## src/rtl/tgl_pulse_conditioner_if.sv

```systemverilog
// Bus bundle for the toggle pulse conditioner: control inputs and pulse/status outputs.
interface tgl_pulse_conditioner_if;
    logic       ena;
    logic       btn_in;
    logic       rep_en;
    logic       t_pulse;
    logic       held;
    logic [7:0] pulse_cnt;

    modport slave (
        input  ena, btn_in, rep_en,
        output t_pulse, held, pulse_cnt
    );

    modport master (
        output ena, btn_in, rep_en,
        input  t_pulse, held, pulse_cnt
    );
endinterface

```

## src/rtl/tgl_pulse_conditioner.sv

```systemverilog
// Button conditioner: 2-flop synchronizer, debounce, press/auto-repeat FSM
// producing single-cycle toggle pulses and a wrapping pulse counter.
module tgl_pulse_conditioner #(
    parameter int unsigned DEB_CYCLES = 16,
    parameter int unsigned REP_DELAY  = 64,
    parameter int unsigned REP_PERIOD = 16
) (
    input logic                    clk,
    input logic                    rst_n,
    tgl_pulse_conditioner_if.slave bus
);

    typedef enum logic [1:0] {
        IDLE    = 2'd0,
        PRESSED = 2'd1,
        REPEAT  = 2'd2
    } state_t;

    localparam logic [7:0] DEB_LAST   = 8'(DEB_CYCLES - 1);
    localparam logic [7:0] DELAY_LAST = 8'(REP_DELAY - 1);
    localparam logic [7:0] PER_LAST   = 8'(REP_PERIOD - 1);

    logic       sync1_q, sync1_d;
    logic       sync2_q, sync2_d;
    logic [7:0] deb_cnt_q, deb_cnt_d;
    logic       held_q, held_d;
    state_t     state_q, state_d;
    logic [7:0] rep_cnt_q, rep_cnt_d;
    logic       t_pulse_q, t_pulse_d;
    logic [7:0] pulse_cnt_q, pulse_cnt_d;

    always_comb begin
        sync1_d     = sync1_q;
        sync2_d     = sync2_q;
        deb_cnt_d   = deb_cnt_q;
        held_d      = held_q;
        state_d     = state_q;
        rep_cnt_d   = rep_cnt_q;
        t_pulse_d   = 1'b0;
        pulse_cnt_d = pulse_cnt_q;

        if (bus.ena) begin
            sync1_d = bus.btn_in;
            sync2_d = sync1_q;

            if (sync2_q != held_q) begin
                if (deb_cnt_q == DEB_LAST) begin
                    held_d    = sync2_q;
                    deb_cnt_d = '0;
                end else begin
                    deb_cnt_d = deb_cnt_q + 8'd1;
                end
            end else begin
                deb_cnt_d = '0;
            end

            // FSM reacts to the registered held level, so a release always wins
            // over a repeat that falls due in the same cycle.
            unique case (state_q)
                IDLE: begin
                    if (held_q) begin
                        state_d   = PRESSED;
                        rep_cnt_d = '0;
                        t_pulse_d = 1'b1;
                    end
                end
                PRESSED: begin
                    if (!held_q) begin
                        state_d   = IDLE;
                        rep_cnt_d = '0;
                    end else if (!bus.rep_en) begin
                        rep_cnt_d = '0;
                    end else if (rep_cnt_q == DELAY_LAST) begin
                        state_d   = REPEAT;
                        rep_cnt_d = '0;
                        t_pulse_d = 1'b1;
                    end else begin
                        rep_cnt_d = rep_cnt_q + 8'd1;
                    end
                end
                REPEAT: begin
                    if (!held_q) begin
                        state_d   = IDLE;
                        rep_cnt_d = '0;
                    end else if (!bus.rep_en) begin
                        state_d   = PRESSED;
                        rep_cnt_d = '0;
                    end else if (rep_cnt_q == PER_LAST) begin
                        rep_cnt_d = '0;
                        t_pulse_d = 1'b1;
                    end else begin
                        rep_cnt_d = rep_cnt_q + 8'd1;
                    end
                end
                default: begin
                    state_d   = IDLE;
                    rep_cnt_d = '0;
                end
            endcase

            if (t_pulse_d) begin
                pulse_cnt_d = pulse_cnt_q + 8'd1;
            end
        end
    end

    always_ff @(posedge clk or negedge rst_n) begin
        if (!rst_n) begin
            sync1_q     <= 1'b0;
            sync2_q     <= 1'b0;
            deb_cnt_q   <= '0;
            held_q      <= 1'b0;
            state_q     <= IDLE;
            rep_cnt_q   <= '0;
            t_pulse_q   <= 1'b0;
            pulse_cnt_q <= '0;
        end else begin
            sync1_q     <= sync1_d;
            sync2_q     <= sync2_d;
            deb_cnt_q   <= deb_cnt_d;
            held_q      <= held_d;
            state_q     <= state_d;
            rep_cnt_q   <= rep_cnt_d;
            t_pulse_q   <= t_pulse_d;
            pulse_cnt_q <= pulse_cnt_d;
        end
    end

    assign bus.t_pulse   = t_pulse_q;
    assign bus.held      = held_q;
    assign bus.pulse_cnt = pulse_cnt_q;

endmodule

```

## src/flat_wrapper.sv

```systemverilog
// flat-port wrapper written by rule: the top's interface ports become plain ports
module tgl_pulse_conditioner_flat 
#(
    parameter int unsigned DEB_CYCLES = 16,
    parameter int unsigned REP_DELAY  = 64,
    parameter int unsigned REP_PERIOD = 16
)
  (clk, rst_n, bus_ena, bus_btn_in, bus_rep_en, bus_t_pulse, bus_held, bus_pulse_cnt);
  tgl_pulse_conditioner_if bus_i ();
  input logic clk;
  input logic rst_n;
  input wire logic [$bits(bus_i.ena)-1:0] bus_ena;
  input wire logic [$bits(bus_i.btn_in)-1:0] bus_btn_in;
  input wire logic [$bits(bus_i.rep_en)-1:0] bus_rep_en;
  output wire logic [$bits(bus_i.t_pulse)-1:0] bus_t_pulse;
  output wire logic [$bits(bus_i.held)-1:0] bus_held;
  output wire logic [$bits(bus_i.pulse_cnt)-1:0] bus_pulse_cnt;
  assign bus_i.ena = bus_ena;
  assign bus_i.btn_in = bus_btn_in;
  assign bus_i.rep_en = bus_rep_en;
  assign bus_t_pulse = bus_i.t_pulse;
  assign bus_held = bus_i.held;
  assign bus_pulse_cnt = bus_i.pulse_cnt;
  tgl_pulse_conditioner #(.DEB_CYCLES(DEB_CYCLES), .REP_DELAY(REP_DELAY), .REP_PERIOD(REP_PERIOD)) u_core (.clk(clk), .rst_n(rst_n), .bus(bus_i));
endmodule
```

## config.mk

```make
export PLATFORM = ihp-sg13g2
export DESIGN_NAME = tgl_pulse_conditioner_flat
export DESIGN_NICKNAME = d
export VERILOG_FILES = /design/src/rtl/tgl_pulse_conditioner_if.sv /design/src/rtl/tgl_pulse_conditioner.sv /design/src/flat_wrapper.sv
export SDC_FILE = /design/constraint.sdc
export NUM_CORES = 1
export LEC_CHECK = 0
export BUFFER_PORTS_ARGS = -buffer_cell sg13g2_buf_2
export CORE_AREA = 18 18 86 89
export DETAILED_ROUTE_END_ITERATION = 8
export DIE_AREA = 0 0 104 107
export PLACE_DENSITY = 0.85
export SLEW_MARGIN = 20
export SYNTH_ARGS = -nofsm -noshare
export SYNTH_HDL_FRONTEND = slang
export SYNTH_SLANG_ARGS = --single-unit
```

## constraint.sdc

```tcl
create_clock -name clk -period 2.7 [get_ports clk]
set_clock_uncertainty 0.2 [all_clocks]
set_input_delay 0 -clock clk [delete_from_list [all_inputs] [get_ports clk]]
set_output_delay 0 -clock clk [all_outputs]
set_load 0.01 [all_outputs]
```

==> results of run 1 <==
[worst max-delay path: stages (launching register included)]
cell and delay, ns:
sg13g2_dfrbpq_1 0.26, sg13g2_and4_1 0.26, sg13g2_nand3_1 0.10, sg13g2_o21ai_1 0.32, sg13g2_nand4_1 0.24, sg13g2_xnor2_1 0.14
[placed cells by master, fill, tap and decap left out, drive strengths merged, types with 6 or more instances in the layout]
cell,count
buf,32
inv,6
and2,7
nor2,7
dfrbpq,30
xnor2,8
nand3,15
a21oi,8
nor3,6
o21ai,24
nand2,25
nand2b,6
[logic make-up (layout without fill, tap and decap cells)]
family | Yosys count | count (layout) | synth area share, %
AND/OR/NAND/NOR | 78 | 78 | 24.7
buffers and inverters | 9 | 43 | 2.81
multiplexers | 3 | 3 | 1.96
flip-flops | 30 | 30 | 53.0
AO/OA/AOI/OAI | 38 | 38 | 12.9
XOR/XNOR | 9 | 9 | 4.71
[registers in the layout (all words and copies together) (netlist names)]
signal and cells:
u_core.rep_cnt_q 8, u_core.bus.pulse_cnt 8, u_core.sync1_q 1, u_core.bus.held 1, u_core.state_q 2, u_core.sync2_q 1, u_core.bus.t_pulse 1, u_core.deb_cnt_q 8
[power by group through the flow]
stage               Sequential, mW  Combinational, mW  Clock [mW]
floorplan                    0.661             0.0347           0
global placement             0.663             0.0522           0
CTS                          0.657             0.0588       0.167
detailed placement           0.666             0.0543           0
finish                       0.658             0.0583       0.165
global route                 0.659             0.0657       0.186
[routing by layer]
layer	up-vias	part of all wire [%]	GRT usage, %
Metal1	677	-	-
Metal2	578	57	19.2
Metal3	37	39	8.37
Metal4	0	4.3	0.137
Metal5	-	0	0
[worst paths after layout]
| kind | end | slack [ns] | depth (start not counted) | start |
|---|---|---|---|---|
| setup / recovery | u_core.bus.pulse_cnt[7] | 1.06 | 5 | u_core.rep_cnt_q[0] |
| hold / removal | u_core.bus.pulse_cnt[4] | 0.1 | 1 | u_core.bus.pulse_cnt[4] |
| setup reg to reg | u_core.bus.pulse_cnt[7] | 1.06 | 5 | u_core.rep_cnt_q[0] |
| hold reg to reg | u_core.bus.pulse_cnt[4] | 0.1 | 1 | u_core.bus.pulse_cnt[4] |
| max in group asynchronous | u_core.bus.pulse_cnt[6] | 1.68 | 4 | rst_n |
| min in group asynchronous | u_core.deb_cnt_q[3] | 0.13 | 2 | rst_n |
[cells in the mapped netlist, types with 2 or more instances]
cell type / instances / area [um2]
sg13g2_nand2b_1: 6 / 54.4
sg13g2_buf_1: 2 / 14.5
sg13g2_o21ai_1: 24 / 218
sg13g2_and2_1: 7 / 63.5
sg13g2_nand4_1: 2 / 21.8
sg13g2_nor3_1: 6 / 54.4
sg13g2_mux2_1: 3 / 54.4
sg13g2_a21oi_1: 8 / 72.6
sg13g2_and3_2: 3 / 38.1
sg13g2_nor2_1: 6 / 43.5
sg13g2_nor2b_1: 3 / 27.2
sg13g2_a22oi_1: 5 / 54.2
sg13g2_xnor2_1: 8 / 116
sg13g2_nand2_1: 25 / 181
sg13g2_inv_1: 4 / 21.8
sg13g2_dfrbpq_1: 30 / 1470
sg13g2_buf_2: 2 / 18.1
sg13g2_nand3_1: 15 / 136
sg13g2_and4_1: 2 / 29.0
[layout make-up]
cell class	instances	area, um2	share of cell area [%]
Clock buffer	9	81.6	2.65
Clock inverter	2	10.9	0.353
Sequential cell	30	1470	47.6
Multi-Input combinational cell	128	1230	39.8
Timing Repair Buffer	28	274	8.88
Inverter	4	21.8	0.706
[metrics by stage]
step	util (%)	hold slack [ns]	setup WS, ns	std cells
after floorplan	-	-0.121	1.39	167
after global placement	63.2	-0.0350	1.21	185
after detailed placement	63.2	-0.0240	1.09	185
after CTS	67.0	0.0999	1.08	201
after global routing	67.0	0.0956	0.907	201
final	67.0	0.0963	1.06	201
[repair_timing]
item                                    CTS  global route
endpoints found under the hold margin    28             0
endpoints found under the setup margin    0             0
hold buffers                              5             0
==> impl_results.md, run 1 <==
* Int Pwr at approximately 0.73 mW
* Height of the die at 107 um
* Via count of the first global-routing pass at 1260
* Endpoints failing hold at 0
* Routed vias/inst at approximately 6.4
* Power, Total at 0.882 mW
* Placement-stage cell area at 2910 um2
* Last weighted congestion value of the routability-driven placer at between 0.4 and 0.5
* Clock share of power at 18.8%
* Sequential share of the synthesized area at 53.0%
* Clk sink count at 30
* Total setup buffers inserted after CTS at 0
* Number of clock buffers inserted by TritonCTS at 9
* Net switching power figure at 0.151 mW
* Design Area, Final at slightly above 3000 um2
* Row count at 18
* Length of routed Metal3 wiring at between 1500 and 2000 um
* Maximum number of pins on one net before global-route repair at 9
* Hold Crit Class: reg -> reg
* Power density over cell area at 286 nW/um2
* Mapped Cells at around 170
* Total DRC errors in the routed layout at 0
* Register share of total power at 74.6%
* Run status: finished clean
* Highest Clock Rate at 608 MHz
* Via count at 1292
* Clock root buffer master: sg13g2_buf_2
* H-tree level count at 3
* Setup TNS Final at 0 ns
* Die Outline Area at 11100 um2
* Crit Path Max Fanout at 8
* Initial standard-cell utilization of the core at 60.2%
* Detailed router's first-iteration violation count at 110
* Switching share of total power at 17.1%
* Fraction of layout cells with a size suffix above 1 at 13.4%
* Crit start category: flip-flop
* Area of the mapped netlist at between 2000 and 3000 um2
* Area growth from synthesis to layout at 11.2%
* Final setup viols at 0
* Class of the most critical setup path: reg -> reg
* Type of element capturing the critical path: flip-flop
* Pins over their fanout limit at 0
* First-pass detailed-route iteration total at 4
* Global route overflow at 0
* Static Leakage at 112 nW
* RSZ-0062 raised after global routing: no
* Critical Path AT at about 1.6 ns
* Wire length per cell at ~23 um
* Number of register bits inferred by synthesis at 30
* Layout fillers at between 200 and 250
* Combinational share of power at 6.6%
* Net count after synthesis at 172
* Final HPWL DP at 3330 um
* Portion of the clock cycle consumed by the worst path in the final layout at 60.9%
* Post-Synthesis Mean Instance Area at 16.6 um2
* Count of boundary I/O pins at 15
* Headroom to the max-slew limit at 85.4%
* Max-capacitance violation count at 0
* Wire length of the first global-routing pass at 7670 um
* CTS tree: done
* ANT nets after route at 0
* Post-layout nets at ~210
* Clk slew on worst S/H paths at 0.05 ns
* Buffers from clock root to sink, at most at 2
* Port Buf Inserts at 14
* Count of inserted tapcells at 0
* CTS-repair resized insts at 0
* Max Transition Viols Final at 0
* Least-Margin Pin Slew at 0.365 ns
* Unique cell type count in the Yosys netlist at 25
* WL Metal2 at 2590 um
* Number of antenna violations at the first check in global routing at 0
* Antenna cells at 0
* Maximum vdd drop at 2.60 mV
* Core footprint at 4600 um2
* Most frequently used flop master after synthesis: sg13g2_dfrbpq_1
* Yosys warnings at 1
* Aggregate global-route resource usage at 6.51%
* Latest clock arrival within the worst-skew pair at approximately 0.24 ns
* Final period demand of the worst path at 1.64 ns
* Data required time at the worst endpoint at 2.61 ns
* Die W at 104 um
* Aggregate routed wire length at 4530 um
* Metal4 wirelength from detailed routing at between 150 and 200 um
(Power assumes the default switching activity.)
==> run 2: changes to the inputs <==
--- a/config.mk
+++ b/config.mk
@@ -6,10 +6,10 @@
 export NUM_CORES = 1
 export LEC_CHECK = 0
 export BUFFER_PORTS_ARGS = -buffer_cell sg13g2_buf_2
-export CORE_AREA = 18 18 86 89
+export CORE_AREA = 18 18 93 96
 export DETAILED_ROUTE_END_ITERATION = 8
-export DIE_AREA = 0 0 104 107
-export PLACE_DENSITY = 0.85
+export DIE_AREA = 0 0 111 114
+export PLACE_DENSITY = 0.75
 export SLEW_MARGIN = 20
 export SYNTH_ARGS = -nofsm -noshare
 export SYNTH_HDL_FRONTEND = slang
==> constraint.sdc (replaced) <==
create_clock -name clk -period 1.5 [get_ports clk]
set_clock_uncertainty 0.2 [all_clocks]
set_input_delay 0 -clock clk [delete_from_list [all_inputs] [get_ports clk]]
set_output_delay 0 -clock clk [all_outputs]
set_load 0.01 [all_outputs]
==> impl_results.md, run 2 (synthesis results as in run 1) <==
* Max Transition Viols Final at 0 (unchanged)
* Ordered list of cells on the worst path: nor2b_1, a22oi_1, o21ai_1, buf_1, nand4_1, xnor2_1 (was and4_1, nand3_1, o21ai_1, nand4_1, xnor2_1)
* Net switching power figure at 0.286 mW (was 0.151 mW)
* Final period demand of the worst path at 1.39 ns (was 1.64 ns)
* Most used cells in the layout excluding fill and tap cells: sg13g2_dfrbpq_1 (30), sg13g2_nand2_1 (25), sg13g2_o21ai_1 (24) (unchanged)
* Register-to-Register Setup Slack at 0.11 ns (was 1.06 ns)
* Highest Clock Rate at 719 MHz (was 608 MHz)
* Power, Total at 1.71 mW (was 0.882 mW)
* Aggregate routed wire length at 4660 um (was 4530 um)
* Power density over cell area at 538 nW/um2 (was 286 nW/um2)
* Crit Path Max Fanout at 8 (unchanged)
* Clock share of power at 24.0% (was 18.8%)
* Crit start category: flip-flop (unchanged)
* Die W at 111 um (was 104 um)
* Critical Path AT at 1.29 ns (was 1.56 ns)
* Design Area, Final at 3180 um2 (was 3080 um2)
* Number of antenna violations at the first check in global routing at 0 (unchanged)
* Post-layout nets at 212 (was 206)
* Clk slew on worst S/H paths at 0.04 ns (was 0.05 ns)
* Maximum single-stage delay on the critical path at 0.22 ns (was 0.32 ns)
* Area growth from synthesis to layout at 14.5% (was 11.2%)
* Via count at 1306 (was 1292)
* Clk sink count at 30 (unchanged)
* Data required time at the worst endpoint at 1.40 ns (was 2.61 ns)
* Placement-stage cell area at 2940 um2 (was 2910 um2)
* Switching share of total power at 16.7% (was 17.1%)
* Row count at 20 (was 18)
* First-pass detailed-route iteration total at 4 (unchanged)
* Static Leakage at 171 nW (was 112 nW)
* H-tree level count at 3 (unchanged)
* Latest clock arrival within the worst-skew pair at 0.22 ns (was 0.24 ns)
* Wire length of the first global-routing pass at 7770 um (was 7670 um)
* Combinational share of power at 6.6% (about the same)
* Setup TNS Final at 0 ns (unchanged)
* Final setup viols at 0 (unchanged)
* Clock root buffer master: sg13g2_buf_4 (was sg13g2_buf_2)
* Initial standard-cell utilization of the core at 49.3% (was 60.2%)
* Routed vias/inst at 6.31 (was 6.43)
* Int Pwr at 1.42 mW (was 0.730 mW)
* Aggregate global-route resource usage at 5.78% (was 6.51%)
* Run status: finished clean (unchanged)
* Hold Crit Class: reg -> reg (unchanged)
* Via count of the first global-routing pass at 1301 (was 1260)
* Headroom to the max-slew limit at 90.3% (was 85.4%)
* Core footprint at 5620 um2 (was 4600 um2)
* ANT nets after route at 0 (unchanged)
* Port Buf Inserts at 14 (unchanged)
* Pins over their fanout limit at 0 (unchanged)
* Antenna cells at 0 (unchanged)
* Global route overflow at 0 (unchanged)
* Number of clock buffers inserted by TritonCTS at 9 (unchanged)
* Portion of the clock cycle consumed by the worst path in the final layout at 92.7% (was 60.9%)
* Buffers from clock root to sink, at most at 2 (unchanged)
* Wire length per cell at 22.5 um (about the same)
* Final HPWL DP at 3470 um (was 3330 um)
* Total DRC errors in the routed layout at 0 (unchanged)
* CTS tree: done (unchanged)
* Least-Margin Pin Slew at 0.244 ns (was 0.365 ns)
* Max-capacitance violation count at 0 (unchanged)
* Register share of total power at 69.4% (was 74.6%)
* Count of inserted tapcells at 0 (unchanged)
* Class of the most critical setup path: reg -> reg (unchanged)
* Last weighted congestion value of the routability-driven placer at 0.455 (was 0.450)
* Maximum vdd drop at 5.82 mV (was 2.60 mV)
* Die Outline Area at 12700 um2 (was 11100 um2)
* Most common cell after layout, fill and taps aside: sg13g2_dfrbpq_1 (unchanged)
* Height of the die at 114 um (was 107 um)
* Count of boundary I/O pins at 15 (unchanged)
* Type of element capturing the critical path: flip-flop (unchanged)
* RSZ-0062 raised after global routing: no (unchanged)
* Slowest cell on crit path: sg13g2_dfrbpq_1 (was sg13g2_o21ai_1)
* Fraction of layout cells with a size suffix above 1 at 13.0% (was 13.4%)
* Maximum number of pins on one net before global-route repair at 9 (unchanged)
* Smallest hold slack at 0.0834 ns (was 0.0963 ns)
* Detailed router's first-iteration violation count at 92 (was 110)
* Endpoints failing hold at 0 (unchanged)
[run 2: changes by cell type in the layout (fill, tap and decap cells not counted), sizes merged]
cell  before  now
buf       32   38
[run 2: repair_timing]
item / 4_1_cts / 5_1_grt
hold buffers: 5 / 0
setup endpoints to repair: 0 / 1
resized for setup: 0 / 0
setup buffers: 0 / 2
endpoints found under the hold margin: 32 / 0
[run 2: stage by stage]
| step | utilization, % | std cells | setup slack (ns) |
|---|---|---|---|
| final | 56.5 | 207 | 0.110 |
| after global routing | 56.5 | 207 | 0.00726 |
| after CTS | 56.2 | 205 | 0.121 |
| after detailed placement | 52.3 | 189 | 0.138 |
| after global placement | 52.3 | 189 | 0.163 |
| after floorplan | - | 167 | 0.194 |
[run 2: routing by layer]
| metal | vias up | wire, um | global-route usage [%] |
|---|---|---|---|
| Metal5 | - | 0 | 0 |
| Metal4 | 0 | 96 | 0.0791 |
| Metal3 | 23 | 1760 | 7.79 |
| Metal2 | 597 | 2800 | 16.6 |
| Metal1 | 686 | - | - |
[run 2: final cells by class]
class,instances,area [um2]
inverter,4,21.8
multi-input combinational,128,1230
fill,295,2450
sequential,30,1470
timing repair buffer,34,318
clock buffer,9,131
clock inverter,2,10.9
[run 2: worst max-delay path, delay by kind of cell, from the launching register on]
| family | cells | cell delay, ns |
|---|---|---|
| AND/OR/NAND/NOR | 2 | 0.36 |
| AO/OA/AOI/OAI | 2 | 0.21 |
| flip-flops | 1 | 0.22 |
| buffers and inverters | 1 | 0.17 |
| XOR/XNOR | 1 | 0.11 |
[run 2: path summary, 6_finish.rpt]
| path | startpoint | endpoint | cells after the start |
|---|---|---|---|
| setup / recovery | u_core.state_q[1] | u_core.bus.pulse_cnt[7] | 6 |
| hold / removal | u_core.bus.pulse_cnt[7] | u_core.bus.pulse_cnt[7] | 1 |
| setup reg to reg | u_core.state_q[1] | u_core.bus.pulse_cnt[7] | 6 |
| hold reg to reg | u_core.bus.pulse_cnt[7] | u_core.bus.pulse_cnt[7] | 1 |
| max in group asynchronous | rst_n | u_core.bus.pulse_cnt[2] | 4 |
| min in group asynchronous | rst_n | u_core.deb_cnt_q[3] | 2 |
[run 2: power by group through the flow]
stage	clock network (mW)	logic, mW	registers (mW)
final	0.411	0.112	1.19
after global routing	0.461	0.126	1.19
after CTS	0.424	0.113	1.19
after detailed placement	0	0.102	1.20
after global placement	0	0.0948	1.19
after floorplan	0	0.0624	1.19
==> run 3: changes to the inputs <==
--- a/config.mk
+++ b/config.mk
@@ -6,10 +6,11 @@
 export NUM_CORES = 1
 export LEC_CHECK = 0
 export BUFFER_PORTS_ARGS = -buffer_cell sg13g2_buf_2
-export CORE_AREA = 18 18 93 96
+export CORE_AREA = 18 18 84 119
 export DETAILED_ROUTE_END_ITERATION = 8
-export DIE_AREA = 0 0 111 114
-export PLACE_DENSITY = 0.75
+export DIE_AREA = 0 0 102 137
+export GPL_TIMING_DRIVEN = 0
+export PLACE_DENSITY = 0.66
 export SLEW_MARGIN = 20
 export SYNTH_ARGS = -nofsm -noshare
 export SYNTH_HDL_FRONTEND = slang
==> impl_results.md, run 3 (synthesis results as in run 1) <==
* Count of boundary I/O pins at 15 (unchanged)
* Highest Clock Rate at 696 MHz (was 719 MHz)
* Total setup buffers inserted after CTS at 0 (unchanged)
* Fraction of layout cells with a size suffix above 1 at 17.5% (was 13.0%)
* Area growth from synthesis to layout at 16.2% (was 14.5%)
* Headroom to the max-slew limit at 86.6% (was 90.3%)
* Most used cells in the layout excluding fill and tap cells: sg13g2_dfrbpq_1 (28), sg13g2_nand2_1 (25), sg13g2_o21ai_1 (24) (was sg13g2_dfrbpq_1 (30), sg13g2_nand2_1 (25), sg13g2_o21ai_1 (24))
* Clock share of power at 24.0% (about the same)
* Port Buf Inserts at 13 (was 14)
* Clock root buffer master: sg13g2_buf_4 (unchanged)
* Register share of total power at 69.5% (was 69.4%)
* Power, Total at 1.71 mW (about the same)
* Final period demand of the worst path at 1.44 ns (was 1.39 ns)
* Static Leakage at 217 nW (was 171 nW)
* Clk sink count at 30 (unchanged)
* Height of the die at 137 um (was 114 um)
* Int Pwr at 1.42 mW (about the same)
* Wire length of the first global-routing pass at 7670 um (was 7770 um)
* Aggregate global-route resource usage at 5.04% (was 5.78%)
* Endpoints failing hold at 0 (unchanged)
* Least-Margin Pin Slew at 0.336 ns (was 0.244 ns)
* Buffers from clock root to sink, at most at 2 (unchanged)
* Worst Slack Setup Final at 0.0623 ns (was 0.110 ns)
* Critical Path AT at 1.32 ns (was 1.29 ns)
* H-tree level count at 3 (unchanged)
* Post-placement worst setup slack at 0.0432 ns (was 0.138 ns)
* Final cell count without fillers at 206 (was 207)
* ANT nets after route at 0 (unchanged)
* Final HPWL DP at 3460 um (was 3470 um)
* Setup TNS Final at 0 ns (unchanged)
* Wire length per cell at 22.6 um (was 22.5 um)
* Initial standard-cell utilization of the core at 42.9% (was 49.3%)
* Latest clock arrival within the worst-skew pair at 0.22 ns (about the same)
* Max-capacitance violation count at 0 (unchanged)
* Global route overflow at 0 (unchanged)
* Pins over their fanout limit at 0 (unchanged)
* Layout fillers at 383 (was 295)
* First-pass detailed-route iteration total at 4 (unchanged)
* Max Transition Viols Final at 0 (unchanged)
* Via count of the first global-routing pass at 1276 (was 1301)
* Portion of the clock cycle consumed by the worst path in the final layout at 95.8% (was 92.7%)
* Detailed router's first-iteration violation count at 112 (was 92)
* Combinational share of power at 6.5% (was 6.6%)
* Count of inserted tapcells at 0 (unchanged)
* Maximum number of pins on one net before global-route repair at 9 (unchanged)
* Antenna cells at 0 (unchanged)
* Switching share of total power at 16.6% (was 16.7%)
* Clk slew on worst S/H paths at 0.03 ns (was 0.04 ns)
* Via count at 1293 (was 1306)
* Type of element capturing the critical path: flip-flop (unchanged)
* Core footprint at 6460 um2 (was 5620 um2)
* Run status: finished clean (unchanged)
* Aggregate routed wire length at 4650 um (was 4660 um)
* Crit start category: input pin (was flip-flop)
* Last weighted congestion value of the routability-driven placer at 0.460 (was 0.455)
* Net switching power figure at 0.284 mW (was 0.286 mW)
* CTS tree: done (unchanged)
* Number of clock buffers inserted by TritonCTS at 9 (unchanged)
* Final setup viols at 0 (unchanged)
* Die Outline Area at 14000 um2 (was 12700 um2)
* Total DRC errors in the routed layout at 0 (unchanged)
* Routed vias/inst at 6.28 (was 6.31)
* Crit Path Max Fanout at 8 (unchanged)
* RSZ-0062 raised after global routing: yes (was no)
* Hold Crit Class: reg -> reg (unchanged)
* Row count at 26 (was 20)
* Class of the most critical setup path: in -> reg (was reg -> reg)
* Most common cell after layout, fill and taps aside: sg13g2_dfrbpq_1 (unchanged)
* Number of antenna violations at the first check in global routing at 0 (unchanged)
* Cell count after placement at 189 (unchanged)
* Data required time at the worst endpoint at 1.39 ns (was 1.40 ns)
* Maximum vdd drop at 6.88 mV (was 5.82 mV)
* Die W at 102 um (was 111 um)
* Power density over cell area at 530 nW/um2 (was 538 nW/um2)
* Post-layout nets at 211 (was 212)
run 3: final cells by class:
cell class	count	area, um2	share of cell area, %
flip-flops and latches	30	1470	45.7
clock inverters	2	10.9	0.338
multi-input cells	128	1250	38.7
clock buffers	9	131	4.05
inverters	4	21.8	0.676
repair buffers	28	283	8.78
plain buffers	5	56.2	1.75
run 3: power groups by stage:
| stage | combinational [mW] | clock (mW) | sequential [mW] |
|---|---|---|---|
| floorplan | 0.0624 | 0 | 1.19 |
| global placement | 0.0915 | 0 | 1.19 |
| detailed placement | 0.101 | 0 | 1.20 |
| CTS | 0.110 | 0.423 | 1.19 |
| global route | 0.123 | 0.455 | 1.19 |
| finish | 0.111 | 0.409 | 1.19 |
run 3: critical path: stages:
cell and delay, ns:
sg13g2_dlygate4sd3_1 0.34, sg13g2_buf_2 0.08, sg13g2_buf_1 0.15, sg13g2_inv_1 0.10, sg13g2_buf_2 0.14, sg13g2_a21o_2 0.19
sg13g2_nor2_2 0.13, sg13g2_nand3_1 0.11, sg13g2_o21ai_1 0.09
run 3: worst paths after layout:
check | endpoint | slack [ns] | from | cells after the start
setup / recovery | u_core.rep_cnt_q[2] | 0.06 | bus_ena | 9
hold / removal | u_core.bus.pulse_cnt[7] | 0.09 | u_core.bus.pulse_cnt[7] | 1
setup reg to reg | u_core.bus.held | 0.09 | u_core.deb_cnt_q[0] | 4
hold reg to reg | u_core.bus.pulse_cnt[7] | 0.09 | u_core.bus.pulse_cnt[7] | 1
max in group asynchronous | u_core.bus.pulse_cnt[0] | 0.21 | rst_n | 5
min in group asynchronous | u_core.rep_cnt_q[6] | 0.31 | rst_n | 3
run 3: stage by stage:
step | hold slack [ns] | area, um2 | util (%)
floorplan | -0.121 | 2770 | -
global placement | -0.0343 | 2890 | 44.8
detailed placement | -0.0332 | 2960 | 45.8
CTS | 0.0980 | 3200 | 49.5
global route | 0.0982 | 3220 | 49.9
finish | 0.0910 | 3220 | 49.9
run 3: what timing repair did:
item,CTS,global route
resized for setup,0,7
hold buffers,6,0
setup endpoints to repair,0,9
hold endpoints to repair,12,0
run 3: metal layers:
layer	vias up	global-route usage, %	part of all wire, %	routed length [um]
Metal1	693	-	-	-
Metal2	575	14.6	59	2760
Metal3	25	6.65	38	1750
Metal4	0	0	3.0	138
Metal5	-	0	0	0
